The PDK used here is ASAP7 with modified .lib files: the timing, capacitance and power values were changed, while the .lef, .gds and wire RC files are unchanged. All results below are for the modified .lib, and differ from what the original PDK gives.

File: src/rtl/reg_file_sb.sv
// reg_file_sb: register file with two combinational read ports, one clocked
// write port, optional write-to-read bypass, and a per-register pending-write
// scoreboard used by decode to stall on RAW hazards.
module reg_file_sb #(
  parameter int unsigned DATA_W   = 32,
  parameter int unsigned ADDR_W   = 5,
  parameter int unsigned ZERO_REG = 1,
  parameter int unsigned BYPASS   = 1
) (
  input  logic              clk,
  input  logic              rst_n,
  input  logic [ADDR_W-1:0] rd_addr1,
  input  logic [ADDR_W-1:0] rd_addr2,
  output logic [DATA_W-1:0] rd_data1,
  output logic [DATA_W-1:0] rd_data2,
  output logic              rd_busy1,
  output logic              rd_busy2,
  input  logic              wr_en,
  input  logic [ADDR_W-1:0] wr_addr,
  input  logic [DATA_W-1:0] wr_data,
  input  logic              rsv_en,
  input  logic [ADDR_W-1:0] rsv_addr,
  output logic              rsv_err,
  output logic [ADDR_W:0]   pend_cnt
);

  localparam int unsigned DEPTH = 2 ** ADDR_W;
  localparam int unsigned CNT_W = ADDR_W + 1;
  localparam bit          ZR    = (ZERO_REG != 0);
  localparam bit          BP    = (BYPASS != 0);

  logic [DATA_W-1:0] regs [DEPTH];
  logic [DEPTH-1:0]  pend;

  logic wr_ok;
  logic rsv_ok;
  logic cnt_inc;
  logic cnt_dec;
  logic err_next;

  // Qualify requests (address 0 is inert under ZERO_REG) and derive counter/error updates
  always_comb begin
    wr_ok    = wr_en  & ~(ZR & (wr_addr  == '0));
    rsv_ok   = rsv_en & ~(ZR & (rsv_addr == '0));
    // a reserve that lands on a clear bit adds one pending register
    cnt_inc  = rsv_ok & ~pend[rsv_addr];
    // a write clears a set bit unless the same-edge reserve keeps it owned
    cnt_dec  = wr_ok & pend[wr_addr] & ~(rsv_ok & (rsv_addr == wr_addr));
    // WAW: reserving a register that is still pending and not retiring this edge
    err_next = rsv_ok & pend[rsv_addr] & ~(wr_ok & (wr_addr == rsv_addr));
  end

  // Register storage
  always_ff @(posedge clk or negedge rst_n) begin
    if (!rst_n) begin
      for (int unsigned i = 0; i < DEPTH; i++) begin
        regs[i] <= '0;
      end
    end else if (wr_ok) begin
      regs[wr_addr] <= wr_data;
    end
  end

  // Pending scoreboard; reserve is applied last so the new producer wins
  always_ff @(posedge clk or negedge rst_n) begin
    if (!rst_n) begin
      pend <= '0;
    end else begin
      if (wr_ok) begin
        pend[wr_addr] <= 1'b0;
      end
      if (rsv_ok) begin
        pend[rsv_addr] <= 1'b1;
      end
    end
  end

  // Pending counter and WAW error pulse
  always_ff @(posedge clk or negedge rst_n) begin
    if (!rst_n) begin
      pend_cnt <= '0;
      rsv_err  <= 1'b0;
    end else begin
      pend_cnt <= pend_cnt + CNT_W'(cnt_inc) - CNT_W'(cnt_dec);
      rsv_err  <= err_next;
    end
  end

  // Read port 1 with optional bypass of the in-flight write
  always_comb begin
    rd_data1 = regs[rd_addr1];
    rd_busy1 = pend[rd_addr1];
    if (BP && wr_ok && (wr_addr == rd_addr1)) begin
      rd_data1 = wr_data;
      rd_busy1 = 1'b0;
    end
    if (ZR && (rd_addr1 == '0)) begin
      rd_data1 = '0;
      rd_busy1 = 1'b0;
    end
  end

  // Read port 2 with optional bypass of the in-flight write
  always_comb begin
    rd_data2 = regs[rd_addr2];
    rd_busy2 = pend[rd_addr2];
    if (BP && wr_ok && (wr_addr == rd_addr2)) begin
      rd_data2 = wr_data;
      rd_busy2 = 1'b0;
    end
    if (ZR && (rd_addr2 == '0)) begin
      rd_data2 = '0;
      rd_busy2 = 1'b0;
    end
  end

endmodule

File: config.mk
export PLATFORM = asap7
export DESIGN_NAME = reg_file_sb
export DESIGN_NICKNAME = d
export VERILOG_FILES = /design/src/rtl/reg_file_sb.sv
export SDC_FILE = /design/constraint.sdc
export NUM_CORES = 2
export LEC_CHECK = 0
export BUFFER_PORTS_ARGS = -buffer_cell BUFx4_ASAP7_75t_R
export CAP_MARGIN = 20
export CORE_MARGIN = 2.5
export CORE_UTILIZATION = 65
export CORNER = TC
export CTS_BUF_LIST = BUFx16f_ASAP7_75t_R
export CTS_CLUSTER_SIZE = 25
export DETAILED_ROUTE_END_ITERATION = 16
export PLACE_DENSITY = 0.82
export SYNTH_ARGS = -nofsm -noshare
export SYNTH_HDL_FRONTEND = slang
export SYNTH_SLANG_ARGS = --single-unit
export TC_NLDM_LIB_FILES = /design/modified/asap7sc7p5t_AO_RVT_TT_nldm_211120.lib /design/modified/asap7sc7p5t_INVBUF_RVT_TT_nldm_220122.lib /design/modified/asap7sc7p5t_OA_RVT_TT_nldm_211120.lib /design/modified/asap7sc7p5t_SIMPLE_RVT_TT_nldm_211120.lib /design/modified/asap7sc7p5t_SEQ_RVT_TT_nldm_220123.lib
File: constraint.sdc
# times in ps, capacitances in fF
create_clock -name clk -period 965 [get_ports clk]
set_clock_uncertainty 10 [all_clocks]
set_input_delay 193 -clock clk [delete_from_list [all_inputs] [get_ports clk]]
set_output_delay 193 -clock clk [all_outputs]
set_load 2 [all_outputs]
File: asap7_excerpts/config.mk
# From asap7/config.mk (excerpt)
# The design's config.mk overrides what is set with ?=.
export DONT_USE_CELLS          = *x1p*_ASAP7* *xp*_ASAP7*
export DONT_USE_CELLS          += SDF* ICG*
export IO_PLACER_H             ?= M4
export IO_PLACER_V             ?= M5
export PLACE_DENSITY ?= 0.60
export MIN_ROUTING_LAYER       ?= M2
export MIN_CLK_ROUTING_LAYER   ?= M4
export MAX_ROUTING_LAYER       ?= M7
File: asap7_excerpts/tech.lef
# From asap7/lef/asap7_tech_1x_201209.lef (excerpt)
LAYER M2
  TYPE ROUTING ;
  DIRECTION HORIZONTAL ;
  WIDTH 0.018 ;
  PITCH 0.045 0.036 ;
END M2
LAYER M3
  TYPE ROUTING ;
  DIRECTION VERTICAL ;
  PITCH 0.036 ;
  WIDTH 0.018 ;
END M3
LAYER M4
  TYPE ROUTING ;
  DIRECTION HORIZONTAL ;
  PITCH 0.048 ;
  WIDTH 0.024 ;
END M4
LAYER M5
  TYPE ROUTING ;
  DIRECTION VERTICAL ;
  PITCH 0.048 ;
  WIDTH 0.024 ;
END M5
LAYER M6
  TYPE ROUTING ;
  DIRECTION HORIZONTAL ;
  PITCH 0.064 ;
  WIDTH 0.032 ;
END M6
LAYER M7
  TYPE ROUTING ;
  DIRECTION VERTICAL ;
  PITCH 0.064 ;
  WIDTH 0.032 ;
  TYPE ROUTING ;
  DIRECTION VERTICAL ;
END M7
# From asap7/lef/asap7sc7p5t_28_R_1x_220121a.lef (excerpt)
SITE asap7sc7p5t
  CLASS CORE ;
  SIZE 0.054 BY 0.270 ;
END asap7sc7p5t
File: asap7_excerpts/setRC.tcl
# From asap7/setRC.tcl (excerpt)
# kohm/um and fF/um, for estimates until the routed wires are extracted.
set_layer_rc -layer M2 -resistance 4.62311E-02 -capacitance 1.84542E-01
set_layer_rc -layer M3 -resistance 3.63251E-02 -capacitance 1.53955E-01
set_layer_rc -layer M4 -resistance 2.03083E-02 -capacitance 1.89434E-01
set_layer_rc -layer M5 -resistance 1.93005E-02 -capacitance 1.71593E-01
set_layer_rc -layer M6 -resistance 1.18619E-02 -capacitance 1.76146E-01
set_layer_rc -layer M7 -resistance 1.25311E-02 -capacitance 1.47030E-01
set_wire_rc -signal -resistance 3.23151E-02 -capacitance 1.73323E-01
set_wire_rc -clock -resistance 5.13971E-02 -capacitance 1.44549E-01
File: asap7_excerpts/modified/cells.lib
/* Modified .lib (not the original ASAP7 values) */
/* Excerpt of the modified library that the flow read. Cells: for some kinds of gate, the type with
   the most total area after synthesis. Some cells of the worst setup path after synthesis are
   included. Some of that path's arcs have their delay table, with only the index points near the
   path's slews and loads. Of an arc's conditions, only those that set its delay on the path are
   kept. The other tables are samples, cut to their first index points. Units and nominal
   conditions, the same in each file, are given once. Other cells, attributes and tables are
   omitted. */
/* /design/modified/asap7sc7p5t_AO_RVT_TT_nldm_211120.lib (modified) */
library (asap7sc7p5t_AO_RVT_TT_nldm_211120) {
  delay_model : table_lookup;
  capacitive_load_unit (1,ff);
  leakage_power_unit : "1pW";
  time_unit : "1ps";
  voltage_unit : "1V";
  nom_voltage : 0.7;
  lu_table_template (delay_template_7x7_x1) {
    variable_1 : input_net_transition;
    variable_2 : total_output_net_capacitance;
  }
  power_lut_template (power_template_7x7_x1) {
    variable_1 : input_transition_time;
    variable_2 : total_output_net_capacitance;
  }
  cell (AO21x1_ASAP7_75t_R) {
    area : 0.08748;
    leakage_power () {
      value : 88.5731;
    }
    pin (Y) {
      direction : output;
      function : "(A1 * A2) + (B)";
      internal_power () {
        related_pin : "B";
        when : "(!A1 * !A2)";
        rise_power (power_template_7x7_x1) {
          index_1 ("5, 10");
          index_2 ("0.72, 1.44, 2.88");
          values ( \
            "0.0727718, 0.0756907, 0.0780804", \
            "0.0697766, 0.0725306, 0.0750082" \
          );
        }
      }
    }
    pin (A1) {
      direction : input;
      capacitance : 0.489302;
      rise_capacitance : 0.489302;
      fall_capacitance : 0.481782;
    }
    pin (A2) {
      direction : input;
      capacitance : 0.501618;
      rise_capacitance : 0.501618;
      fall_capacitance : 0.501257;
    }
    pin (B) {
      direction : input;
      capacitance : 0.502249;
      rise_capacitance : 0.496769;
      fall_capacitance : 0.502249;
    }
  }
  cell (AO32x1_ASAP7_75t_R) {
    area : 0.11664;
    pin (Y) {
      direction : output;
      function : "(A1 * A2 * A3) + (B1 * B2)";
      timing () {
        related_pin : "A3";
        timing_sense : positive_unate;
        timing_type : combinational;
        when : "(A1 * A2 * B1 * !B2)";
        cell_fall (delay_template_7x7_x1) {
          index_1 ("5, 10");
          index_2 ("0.72, 1.44");
          values ( \
            "24.1766, 26.9717", \
            "25.3159, 28.101" \
          );
        }
      }
    }
    pin (A1) {
      direction : input;
      capacitance : 0.442111;
      rise_capacitance : 0.43869;
      fall_capacitance : 0.442111;
    }
    pin (A2) {
      direction : input;
      capacitance : 0.366847;
      rise_capacitance : 0.366847;
      fall_capacitance : 0.3636;
    }
    pin (A3) {
      direction : input;
      capacitance : 0.409488;
      rise_capacitance : 0.409488;
      fall_capacitance : 0.405725;
    }
    pin (B1) {
      direction : input;
      capacitance : 0.389885;
      rise_capacitance : 0.389885;
      fall_capacitance : 0.389873;
    }
    pin (B2) {
      direction : input;
      capacitance : 0.352997;
      rise_capacitance : 0.352997;
      fall_capacitance : 0.348017;
    }
  }
}
/* /design/modified/asap7sc7p5t_INVBUF_RVT_TT_nldm_220122.lib (modified) */
library (asap7sc7p5t_INVBUF_RVT_TT_nldm_211120) {
  lu_table_template (delay_template_7x7_x1) {
    variable_1 : input_net_transition;
    variable_2 : total_output_net_capacitance;
  }
  cell (BUFx2_ASAP7_75t_R) {
    area : 0.0729;
    leakage_power () {
      value : 79.1271;
    }
    pin (Y) {
      direction : output;
      function : "A";
      timing () {
        related_pin : "A";
        timing_sense : positive_unate;
        timing_type : combinational;
        cell_fall (delay_template_7x7_x1) {
          index_1 ("5, 10, 20");
          index_2 ("1.44, 2.88, 5.76");
          values ( \
            "11.2661, 13.1258, 16.3361", \
            "12.2941, 14.1671, 17.3777", \
            "14.5389, 16.3597, 19.5295" \
          );
        }
      }
    }
    pin (A) {
      direction : input;
      capacitance : 0.560993;
      rise_capacitance : 0.560993;
      fall_capacitance : 0.560941;
    }
  }
  cell (INVx1_ASAP7_75t_R) {
    area : 0.04374;
    leakage_power () {
      value : 25.5794;
    }
    pin (Y) {
      direction : output;
      function : "!A";
      timing () {
        related_pin : "A";
        timing_sense : negative_unate;
        timing_type : combinational;
        cell_rise (delay_template_7x7_x1) {
          index_1 ("5, 10, 20");
          index_2 ("0.72, 1.44, 2.88");
          values ( \
            "7.25251, 10.3333, 16.3543", \
            "9.13433, 12.1967, 18.1785", \
            "12.1729, 16.032, 22.2228" \
          );
        }
      }
    }
    pin (A) {
      direction : input;
      capacitance : 0.60133;
      rise_capacitance : 0.60133;
      fall_capacitance : 0.601058;
    }
  }
}
/* /design/modified/asap7sc7p5t_OA_RVT_TT_nldm_211120.lib (modified) */
library (asap7sc7p5t_OA_RVT_TT_nldm_211120) {
  lu_table_template (delay_template_7x7_x1) {
    variable_1 : input_net_transition;
    variable_2 : total_output_net_capacitance;
  }
  power_lut_template (power_template_7x7_x1) {
    variable_1 : input_transition_time;
    variable_2 : total_output_net_capacitance;
  }
  cell (OA211x2_ASAP7_75t_R) {
    area : 0.11664;
    leakage_power () {
      value : 77.6385;
    }
    pin (Y) {
      direction : output;
      function : "(A1 * B * C) + (A2 * B * C)";
      internal_power () {
        related_pin : "C";
        when : "(!A1 * A2 * B)";
        rise_power (power_template_7x7_x1) {
          index_1 ("5, 10");
          index_2 ("1.44, 2.88");
          values ( \
            "0.142312, 0.146986", \
            "0.140821, 0.145601" \
          );
        }
      }
    }
    pin (A1) {
      direction : input;
      capacitance : 0.390474;
      rise_capacitance : 0.386498;
      fall_capacitance : 0.390474;
    }
    pin (A2) {
      direction : input;
      capacitance : 0.413526;
      rise_capacitance : 0.413321;
      fall_capacitance : 0.413526;
    }
    pin (B) {
      direction : input;
      capacitance : 0.31505;
      rise_capacitance : 0.31505;
      fall_capacitance : 0.310039;
    }
    pin (C) {
      direction : input;
      capacitance : 0.323563;
      rise_capacitance : 0.323563;
      fall_capacitance : 0.316685;
    }
  }
  cell (OA21x2_ASAP7_75t_R) {
    area : 0.10206;
    pin (Y) {
      direction : output;
      function : "(A1 * B) + (A2 * B)";
      timing () {
        related_pin : "A2";
        timing_sense : positive_unate;
        timing_type : combinational;
        cell_fall (delay_template_7x7_x1) {
          index_1 ("10, 20, 40");
          index_2 ("1.44, 2.88, 5.76");
          values ( \
            "22.8526, 26.0053, 31.2159", \
            "25.7197, 28.8712, 34.0951", \
            "31.1966, 34.3663, 39.6123" \
          );
        }
      }
    }
    pin (A1) {
      direction : input;
      capacitance : 0.443747;
      rise_capacitance : 0.437716;
      fall_capacitance : 0.443747;
    }
    pin (A2) {
      direction : input;
      capacitance : 0.467913;
      rise_capacitance : 0.467139;
      fall_capacitance : 0.467913;
    }
    pin (B) {
      direction : input;
      capacitance : 0.458123;
      rise_capacitance : 0.458123;
      fall_capacitance : 0.452089;
    }
  }
}
/* /design/modified/asap7sc7p5t_SIMPLE_RVT_TT_nldm_211120.lib (modified) */
library (asap7sc7p5t_SIMPLE_RVT_TT_nldm_211120) {
  lu_table_template (delay_template_7x7_x1) {
    variable_1 : input_net_transition;
    variable_2 : total_output_net_capacitance;
  }
  cell (AND3x1_ASAP7_75t_R) {
    area : 0.08748;
    leakage_power () {
      value : 70.532;
    }
    pin (Y) {
      direction : output;
      function : "(A * B * C)";
      timing () {
        related_pin : "A";
        timing_sense : positive_unate;
        timing_type : combinational;
        cell_rise (delay_template_7x7_x1) {
          index_1 ("5, 10, 20");
          index_2 ("0.72, 1.44");
          values ( \
            "12.9229, 15.1545", \
            "13.6874, 15.9469", \
            "15.3784, 17.573" \
          );
        }
      }
    }
    pin (A) {
      direction : input;
      capacitance : 0.448214;
      rise_capacitance : 0.447718;
      fall_capacitance : 0.448214;
    }
    pin (B) {
      direction : input;
      capacitance : 0.420291;
      rise_capacitance : 0.420291;
      fall_capacitance : 0.411237;
    }
    pin (C) {
      direction : input;
      capacitance : 0.41974;
      rise_capacitance : 0.41974;
      fall_capacitance : 0.409851;
    }
  }
  cell (FAx1_ASAP7_75t_R) {
    area : 0.20412;
    leakage_power () {
      value : 154.898;
    }
    pin (CON) {
      direction : output;
      function : "(!A * !B) + (!A * !CI) + (!B * !CI)";
      timing () {
        related_pin : "A";
        timing_sense : negative_unate;
        timing_type : combinational;
        cell_rise (delay_template_7x7_x1) {
          index_1 ("5, 10, 20");
          index_2 ("0.72, 1.44");
          values ( \
            "10.6861, 13.8208", \
            "11.5762, 14.7409", \
            "13.169, 16.3297" \
          );
        }
      }
    }
    pin (SN) {
      direction : output;
      function : "(A * B * !CI) + (A * !B * CI) + (!A * B * CI) + (!A * !B * !CI)";
    }
    pin (A) {
      direction : input;
      capacitance : 1.71734;
      rise_capacitance : 1.71389;
      fall_capacitance : 1.71734;
    }
    pin (B) {
      direction : input;
      capacitance : 1.87691;
      rise_capacitance : 1.87611;
      fall_capacitance : 1.87691;
    }
    pin (CI) {
      direction : input;
      capacitance : 1.40479;
      rise_capacitance : 1.40276;
      fall_capacitance : 1.40479;
    }
  }
  cell (NAND2x1_ASAP7_75t_R) {
    area : 0.08748;
    leakage_power () {
      value : 40.1436;
    }
    pin (Y) {
      direction : output;
      function : "(!A) + (!B)";
      timing () {
        related_pin : "B";
        timing_sense : negative_unate;
        timing_type : combinational;
        cell_fall (delay_template_7x7_x1) {
          index_1 ("20, 40");
          index_2 ("0.72, 1.44");
          values ( \
            "10.318, 13.2399", \
            "13.0327, 17.0682" \
          );
        }
      }
    }
    pin (A) {
      direction : input;
      capacitance : 1.0892;
      rise_capacitance : 1.0892;
      fall_capacitance : 1.04937;
    }
    pin (B) {
      direction : input;
      capacitance : 1.08936;
      rise_capacitance : 1.08773;
      fall_capacitance : 1.08936;
    }
  }
  cell (NOR2x1_ASAP7_75t_R) {
    area : 0.08748;
    leakage_power () {
      value : 63.1884;
    }
    pin (Y) {
      direction : output;
      function : "(!A * !B)";
      timing () {
        related_pin : "A";
        timing_sense : negative_unate;
        timing_type : combinational;
        cell_rise (delay_template_7x7_x1) {
          index_1 ("5, 10");
          index_2 ("0.72, 1.44, 2.88");
          values ( \
            "7.59685, 9.89336, 14.4175", \
            "8.8276, 11.1422, 15.6899" \
          );
        }
      }
    }
    pin (A) {
      direction : input;
      capacitance : 1.01137;
      rise_capacitance : 0.97338;
      fall_capacitance : 1.01137;
    }
    pin (B) {
      direction : input;
      capacitance : 1.02735;
      rise_capacitance : 1.02735;
      fall_capacitance : 1.02486;
    }
  }
  cell (OR3x1_ASAP7_75t_R) {
    area : 0.08748;
    leakage_power () {
      value : 48.4054;
    }
    pin (Y) {
      direction : output;
      function : "(A) + (B) + (C)";
    }
    pin (A) {
      direction : input;
      capacitance : 0.467292;
      rise_capacitance : 0.467292;
      fall_capacitance : 0.465635;
    }
    pin (B) {
      direction : input;
      capacitance : 0.436919;
      rise_capacitance : 0.427977;
      fall_capacitance : 0.436919;
    }
    pin (C) {
      direction : input;
      capacitance : 0.437145;
      rise_capacitance : 0.427369;
      fall_capacitance : 0.437145;
    }
  }
  cell (OR4x1_ASAP7_75t_R) {
    area : 0.10206;
    pin (Y) {
      direction : output;
      function : "(A) + (B) + (C) + (D)";
      timing () {
        related_pin : "D";
        timing_sense : positive_unate;
        timing_type : combinational;
        cell_fall (delay_template_7x7_x1) {
          index_1 ("5, 10, 20");
          index_2 ("0.72, 1.44");
          values ( \
            "22.3711, 24.8543", \
            "22.9876, 25.4631", \
            "24.1249, 26.6131" \
          );
        }
      }
    }
    pin (A) {
      direction : input;
      capacitance : 0.470978;
      rise_capacitance : 0.470978;
      fall_capacitance : 0.468073;
    }
    pin (B) {
      direction : input;
      capacitance : 0.435965;
      rise_capacitance : 0.427448;
      fall_capacitance : 0.435965;
    }
    pin (C) {
      direction : input;
      capacitance : 0.432744;
      rise_capacitance : 0.424253;
      fall_capacitance : 0.432744;
    }
    pin (D) {
      direction : input;
      capacitance : 0.448113;
      rise_capacitance : 0.438286;
      fall_capacitance : 0.448113;
    }
  }
  cell (TIEHIx1_ASAP7_75t_R) {
    area : 0.04374;
    leakage_power () {
      value : 0.394575;
    }
    pin (H) {
      direction : output;
      function : "1";
    }
  }
  cell (XNOR2x2_ASAP7_75t_R) {
    area : 0.16038;
    leakage_power () {
      value : 120.634;
    }
    pin (Y) {
      direction : output;
      function : "(A * B) + (!A * !B)";
      timing () {
        related_pin : "A";
        timing_sense : positive_unate;
        timing_type : combinational;
        when : "B";
        cell_rise (delay_template_7x7_x1) {
          index_1 ("5, 10, 20");
          index_2 ("1.44, 2.88, 5.76");
          values ( \
            "14.3002, 16.7136, 20.8581", \
            "15.0542, 17.4673, 21.6126", \
            "16.5223, 18.9274, 23.0573" \
          );
        }
      }
    }
    pin (A) {
      direction : input;
      capacitance : 0.894843;
      rise_capacitance : 0.890922;
      fall_capacitance : 0.894843;
    }
    pin (B) {
      direction : input;
      capacitance : 0.86512;
      rise_capacitance : 0.86512;
      fall_capacitance : 0.768908;
    }
  }
}
/* /design/modified/asap7sc7p5t_SEQ_RVT_TT_nldm_220123.lib (modified) */
library (asap7sc7p5t_SEQ_RVT_TT_nldm_220123) {
  lu_table_template (delay_template_7x7) {
    variable_1 : input_net_transition;
    variable_2 : total_output_net_capacitance;
  }
  power_lut_template (passive_power_template_7x1) {
    variable_1 : input_transition_time;
  }
  cell (DFFASRHQNx1_ASAP7_75t_R) {
    area : 0.37908;
    leakage_power () {
      value : 187.561;
    }
    pin (QN) {
      direction : output;
      function : "IQN";
      timing () {
        related_pin : "CLK";
        timing_sense : non_unate;
        timing_type : rising_edge;
        cell_rise (delay_template_7x7) {
          index_1 ("5, 10");
          index_2 ("0.72, 1.44");
          values ( \
            "32.823, 36.1425", \
            "33.9268, 37.2452" \
          );
        }
      }
    }
    pin (CLK) {
      direction : input;
      capacitance : 0.462899;
      rise_capacitance : 0.462899;
      fall_capacitance : 0.461096;
      internal_power () {
        when : "(!D * !RESETN * !SETN * !QN)";
        rise_power (passive_power_template_7x1) {
          index_1 ("5, 10");
          values ( \
            "0.18958, 0.187517" \
          );
        }
      }
    }
    pin (D) {
      direction : input;
      capacitance : 0.561679;
      rise_capacitance : 0.561679;
      fall_capacitance : 0.558755;
    }
    pin (RESETN) {
      direction : input;
      capacitance : 0.73979;
      rise_capacitance : 0.73979;
      fall_capacitance : 0.737324;
    }
    pin (SETN) {
      direction : input;
      capacitance : 1.07945;
      rise_capacitance : 1.07724;
      fall_capacitance : 1.07945;
    }
    ff (IQN,IQNN) {
      clear : "!SETN";
      clocked_on : "CLK";
      next_state : "!D";
      preset : "!RESETN";
    }
  }
}
The following results are with the modified .lib, not the original.
# [After elaboration in Yosys (flattened, before gate mapping)]
# Cells that the tools add are included.
[op_classes] addsub=2 order_cmp=10 eq_ne=4 muxes=31 bitwise=20 n_reduce_logical=9
[ops] cell="bitwise mux 1024 bit" n=1
[ops] cell="2-to-1 mux 32 bit" n=11
[ops] cell="binary-select mux 32 bit (select 5 bit)" n=2
[ops] cell="demux 32 bit (select 5 bit)" n=1
[ops] cell="bitwise AND 32 bit" n=1
[ops] cell="inverter 32 bit" n=1
[ops] cell="OR 32 bit" n=1
[ops] cell="less-than comparator 5 x 6 -> 1 bit, second input constant" n=4
[ops] cell="binary-select mux 1 bit (select 5 bit)" n=4
[ops] cell="equality test 5 bit" n=4
[ops] cell="zero test 5 bit" n=4
[ops] cell="greater-or-equal comparator 6 bit, second input constant" n=3
[ops] cell="inverter 5 -> 6 bit" n=3
[ops] cell="demux 1 bit (select 5 bit)" n=2
[ops] cell="greater-or-equal comparator 5 x 1 -> 1 bit, second input constant" n=2
[ops] cell="2-to-1 mux 1 bit" n=10
[ops] cell="bitwise AND 1 bit" n=9
[ops] cell="adder 6 x 1 -> 6 bit" n=1
[ops] cell="less-than comparator 6 x 1 -> 1 bit, second input constant" n=1
[ops] cell="subtractor 6 x 1 -> 6 bit" n=1
[ops] cell="logical AND 1 bit" n=5
[ops] cell="inverter 1 bit" n=5
[word_totals] ff_bits=1063 inputBits=56 out_inout_bits=73 wordCells=111

# [Longest topological paths before layout]
[depth] ltp_word=9 mapped_depth=16 mapped_depth_nobuf=13

# [Worst setup path before layout]
# Ideal clock, no wire load.
[synth_timing] path_type="input port to output port" start="in rd_addr2[1]" end="out rd_data2[0]" t_arrival_ps=377.9 required_time_ps=762.0 path_slack_ps=384.1 path_stages=10 path_buffers=5 cell_sequence="BUFx3 BUFx4f BUFx4f BUFx2 NAND2x1 OA211x2 OA21x2 OR4x1 AO32x1 BUFx2"
[synth_between] elab_chain_cells=6 elab_cells_between_ends=9 classes_between="eq/ne (1); mux (5); bitwise (1); reduce/logical (2)"
[synth_lines] item="start, declared" line_no="13" rtl="input logic [ADDR_W-1:0] rd_addr2,"
[synth_lines] item="inverter 5 -> 6 bit (implied by the code)" line_no="105" rtl="rd_data2 = regs[rd_addr2];"
[synth_lines] item="binary-select mux 32 bit (select 5 bit)" line_no="105"
[synth_lines] item="2-to-1 mux 32 bit (implied by the code) (2 in series)" line_no="105"
[synth_lines] item="2-to-1 mux 32 bit" line_no="107" rtl="if (BP && wr_ok && (wr_addr == rd_addr2)) begin"
[synth_lines] item="2-to-1 mux 32 bit (*)" line_no="111" rtl="if (ZR && (rd_addr2 == '0)) begin"
[synth_lines] item="end, declared" line_no="15" rtl="output logic [DATA_W-1:0] rd_data2,"
# Mark *: on every way between the ends. The rest lies on a longest branch, timed or not. The select of a mux whose other input is x is not followed.

# [Worst setup path in the final report]
[layout_timing] start="in rd_addr1[1]" end="out rd_data1[3]"
[layout_between] elab_chain_cells=6 elab_cells_between_ends=9 classes_between="eq/ne (1); mux (5); bitwise (1); reduce/logical (2)"
[layout_lines] item="start, declared" line_no="12" rtl="input logic [ADDR_W-1:0] rd_addr1,"
[layout_lines] item="inverter 5 -> 6 bit (implied by the code)" line_no="91" rtl="rd_data1 = regs[rd_addr1];"
[layout_lines] item="binary-select mux 32 bit (select 5 bit)" line_no="91"
[layout_lines] item="2-to-1 mux 32 bit (implied by the code) (2 in series)" line_no="91"
[layout_lines] item="2-to-1 mux 32 bit" line_no="93" rtl="if (BP && wr_ok && (wr_addr == rd_addr1)) begin"
[layout_lines] item="2-to-1 mux 32 bit (*)" line_no="97" rtl="if (ZR && (rd_addr1 == '0)) begin"
[layout_lines] item="end, declared" line_no="14" rtl="output logic [DATA_W-1:0] rd_data1,"
# Marked as above.

# [Use of the excerpt's cells after synthesis]
[synth_cells_by_type] cell="DFFASRHQNx1" n=1030 area_um2=390.452
[synth_cells_by_type] cell="AO21x1" n=1241 area_um2=108.563
[synth_cells_by_type] cell="OA211x2" n=922 area_um2=107.542
[synth_cells_by_type] cell="NAND2x1" n=987 area_um2=86.343
[synth_cells_by_type] cell="NOR2x1" n=864 area_um2=75.583
[synth_cells_by_type] cell="BUFx2" n=724 area_um2=52.780
[synth_cells_by_type] cell="INVx1" n=579 area_um2=25.325
[synth_cells_by_type] cell="AND3x1" n=279 area_um2=24.407
[synth_cells_by_type] cell="OR3x1" n=207 area_um2=18.108
[synth_cells_by_type] cell="OA21x2" n=125 area_um2=12.758
[synth_cells_by_type] cell="AO32x1" n=63 area_um2=7.348
[synth_cells_by_type] cell="OR4x1" n=72 area_um2=7.348
[synth_cells_by_type] cell="XNOR2x2" n=15 area_um2=2.406
[synth_cells_by_type] cell="FAx1" n=1 area_um2=0.204
[synth_cells_by_type] cell="TIEHIx1" n=1 area_um2=0.044
[synth_cells_by_type] cell="types not in the excerpt (27)" n=354 area_um2=42.734
[synth_cells_by_type] cell="total" n=7464 area_um2=961.945

# [Cell delays on the worst setup path before layout]
# Ideal clock, no wire load.
[synth_launch] path_type="input port to output port" input_arrival_ps=193.0
[synth_arcs] cell="BUFx3" pins="A to Y" edges="rise to rise" input_slew_ps=0.0 load_cap_fF=4.03 cell_delay_ps=10.8
[synth_arcs] cell="BUFx4f" pins="A to Y" edges="rise to rise" input_slew_ps=9.8 load_cap_fF=8.41 cell_delay_ps=14.8
[synth_arcs] cell="BUFx4f" pins="A to Y" edges="rise to rise" input_slew_ps=13.7 load_cap_fF=7.29 cell_delay_ps=14.8
[synth_arcs] cell="BUFx2" pins="A to Y" edges="rise to rise" input_slew_ps=12.2 load_cap_fF=10.88 cell_delay_ps=24.0
[synth_arcs] cell="NAND2x1" pins="B to Y" edges="rise to fall" input_slew_ps=31.1 load_cap_fF=0.31 cell_delay_ps=9.8
[synth_arcs] cell="OA211x2" pins="B to Y" edges="fall to fall" input_slew_ps=11.0 load_cap_fF=0.47 cell_delay_ps=31.3
[synth_arcs] cell="OA21x2" pins="A2 to Y" edges="fall to fall" input_slew_ps=11.2 load_cap_fF=0.45 cell_delay_ps=21.0
[synth_arcs] cell="OR4x1" pins="D to Y" edges="fall to fall" input_slew_ps=7.3 load_cap_fF=0.41 cell_delay_ps=21.6
[synth_arcs] cell="AO32x1" pins="A3 to Y" edges="fall to fall" input_slew_ps=7.2 load_cap_fF=0.56 cell_delay_ps=24.1
[synth_arcs] cell="BUFx2" pins="A to Y" edges="fall to fall" input_slew_ps=9.0 load_cap_fF=2.00 cell_delay_ps=12.8
[synth_capture] t_arrival_ps=377.9 required_time_ps=762.0 path_slack_ps=384.1

The following results are with the modified .lib, not the original.
==> qor.txt <==
GRT Residual Overflow - 0
Post-synthesis xor/xnor area fraction - 0.00368
Via count - 78385
Hold Path Class - reg -> reg
Die area - 0.00189 mm²
Top-area cell type share of the netlist area - 0.406
CP max-delay cell - INVx5
WP buf/inv - 4
Starting DRT DRC Count - 3204
Static Leak - 386 nW
Achievable Freq - 1120 MHz
Register area share after synthesis - 0.406
Detailed-route DRC error count - 0
PortBufs - 128
Max-capacitance violation count - 0
DP Worst Slack - 129 ps
Detailed placement HPWL - 17200 µm
Distinct cell type count after synthesis - 42
Site Rows - 141
Total CTS buffers - 55
Setup bufs post-CTS - 0
Final Power - 3.44 mW
Adder-Cell Fraction of Synth Area - 0.000212
Tot GR Track Use - 0.179
Worst r2r dst - pend_cnt[4]$_DFF_PN0_
H-tree depth - 2
CP delay by family, top - buffers and inverters
Fin crit period - 894 ps
Antenna Violating Nets Remaining - 0
Int Power - 2.09 mW
Logic pwr share - 0.347
WP data required - 762 ps
Status - finished, violations left
Simple-Gate Fraction of Synth Area - 0.229
Main combinational cell family by area after synthesis - compound AO/OA/AOI/OAI gates
CP startpoint kind - input port
CP cell instances - BUFx6f -> INVx5 -> BUFx10 -> OA211x2 -> OR3x1 -> AO33x2 -> OA21x2 -> AO21x1 -> BUFx4
CTS sink count - 1030
Setup violators final - 0
Initial core utilization - 0.658
Hold Crit Start - pend_cnt[5]$_DFF_PN0_
Diodes inserted - 0
Hold Path Depth - 1
Final hold viol count - 0
Sequential share of power - 0.407
CP Capture Type - output pin
Setup tns final - 0 ps
Tcrit/Tclk final - 0.926
Number of global-route vias before repair - 65385
CTS Hold Bufs - 0
Mapped Cells - 7464
Layout area overhead - 4.20%
Launch point of the critical path - rd_addr1[1]
Die X - 43.5 µm
Clk slew on worst S/H paths - 14 ps
Setup ws final - 71.3 ps
Max FO, Critical Path - 90
CTS tree - built
Global placer's final weighted congestion - 0.623
First-pass GRT wire length - 41600 µm
Root Driver - BUFx16f
Post-Syn Area - 962 µm²
CTS max path bufs - 3
# nets final - 8032
Switching Power - 1.35 mW
Share of post-route cells with drive strength above 1 - 0.195
Worst slew pin tran - 386 ps
Core Region - 0.00146 mm²
Commonest cells after routing, fill and taps aside - 1241 x AO21x1, 1030 x DFFASRHQNx1, 1030 x TIEHIx1, 987 x NAND2x1, 922 x OA211x2
Syn_area_per_cell - 0.129 µm²
Wire length per cell - 3.54 µm
Complex-gate fraction of the synthesized area - 0.270
Clock power share - 0.246
# IOs - 129
Maximum vdd drop - 2.30 mV
Worst-skew pair later-pin latency - 58 ps
FF-to-FF path depth - 13
Placed instance count - 8266
CP max stage delay - 112 ps
Worst setup path category - in -> out
Final WL - 29600 µm
Most common cell after layout, fill and taps aside - AO21x1
Max_slew headroom - -0.205
RSZ-0062 raised after global routing - false
Failing checks - slew limit
Sw Ratio - 0.393
Syn. warnings - 1
Post-CTS sizing - 0
FF-to-FF setup slack - 642 ps
Pwr/cell area - 3440 mW/mm²
Fin. max-slew vios - 85
Chip height - 43.5 µm
CP arrival - 691 ps
R2R Path Start - pend[19]$_DFF_PN0_
Non-Filler Instances - 8370
Largest net degree at the start of global routing - 209
Register bit total from synthesis - 1030
Hold worst-path end - pend_cnt[5]$_DFF_PN0_
Vias per inst - 9.36
Largest cells by area after synthesis - DFFASRHQNx1 41%, AO21x1 11%, OA211x2 11%, NAND2x1 9.0%, NOR2x1 7.9%
DR pass1 iterations - 5
Post-Route Hold Slack - 26.3 ps
Yosys top cell by area - DFFASRHQNx1
[registers in the layout (all words and copies together) (netlist names)]
| name | flops |
|---|---|
| regs | 992 |
| pend | 31 |
| pend_cnt | 6 |
| rsv_err | 1 |
[cells in the mapped netlist, drive strengths merged]
| cell | count |
|---|---|
| AO22 | 19 |
| AO221 | 13 |
| OA21 | 125 |
| AND4 | 5 |
| AND2 | 60 |
| OAI21 | 18 |
| AO31 | 1 |
| AND5 | 2 |
| OA33 | 52 |
| OR2 | 10 |
| OR5 | 8 |
| FA | 1 |
| AO21 | 1243 |
| OA211 | 922 |
| XNOR2 | 16 |
| DFFASRHQN | 1030 |
| TIEHI | 1 |
| INV | 585 |
| OAI22 | 30 |
| OR4 | 72 |
| AND3 | 279 |
| NAND2 | 988 |
| AO222 | 3 |
| XOR2 | 6 |
| NOR3 | 1 |
| BUF | 811 |
| AO32 | 63 |
| NOR2 | 865 |
| AO33 | 28 |
| OR3 | 207 |
[power by group through the flow]
stage          clock (mW)  combinational, mW  sequential [mW]
6_report            0.848               1.19             1.40
5_1_grt             0.871               1.24             1.42
4_1_cts             0.837               1.17             1.40
3_5_place_dp            0               1.16             1.40
3_3_place_gp            0               1.15             1.40
2_1_floorplan           0               1.00             1.37
[metal layers]
metal / GRT usage / vias to the layer above / wire [µm]
M7: 0.00134 / - / 26
M6: 0 / 4 / 73
M5: 0.0480 / 71 / 1420
M4: 0.0688 / 1028 / 6390
M3: 0.369 / 9916 / 14200
M2: 0.390 / 41782 / 7480
M1: - / 25584 / -
[area by class of cell]
type                            count  area, µm²
Multi-Input combinational cell   5037        484
Fill cell                        7634        459
Sequential cell                  1030        390
Clock buffer                       55       17.6
Clock inverter                     44       2.99
Inverter                          585       25.9
Tie cell                         1030       45.1
Timing Repair Buffer              236       26.6
Tap cell                          353       10.3
[per-stage QoR]
stage	util	instance area, µm²
global route	0.686	1000
floorplan	-	1010
global placement	0.670	980
detailed placement	0.670	980
finish	0.686	1000
CTS	0.684	1000
[worst max path at each step]
stage                               to  slack [ps]  cells after the start
after detailed placement  rd_data1[15]         129                      8
after global routing       rd_data1[3]          93                      9
after floorplan            rd_data2[0]         384                     10
after CTS                 rd_data1[15]         140                      8
final                      rd_data1[3]          71                      9
after global placement    rd_data1[15]         141                      8
[cell families after synthesis]
family | Yosys count
AOI/OAI and AO/OA | 2517
buffers and inverters | 1396
adders and majority gates | 1
xor gates and xnor gates | 22
other | 1
and+or+nand+nor | 2497
DFF | 1030
(Power assumes the default switching activity.)
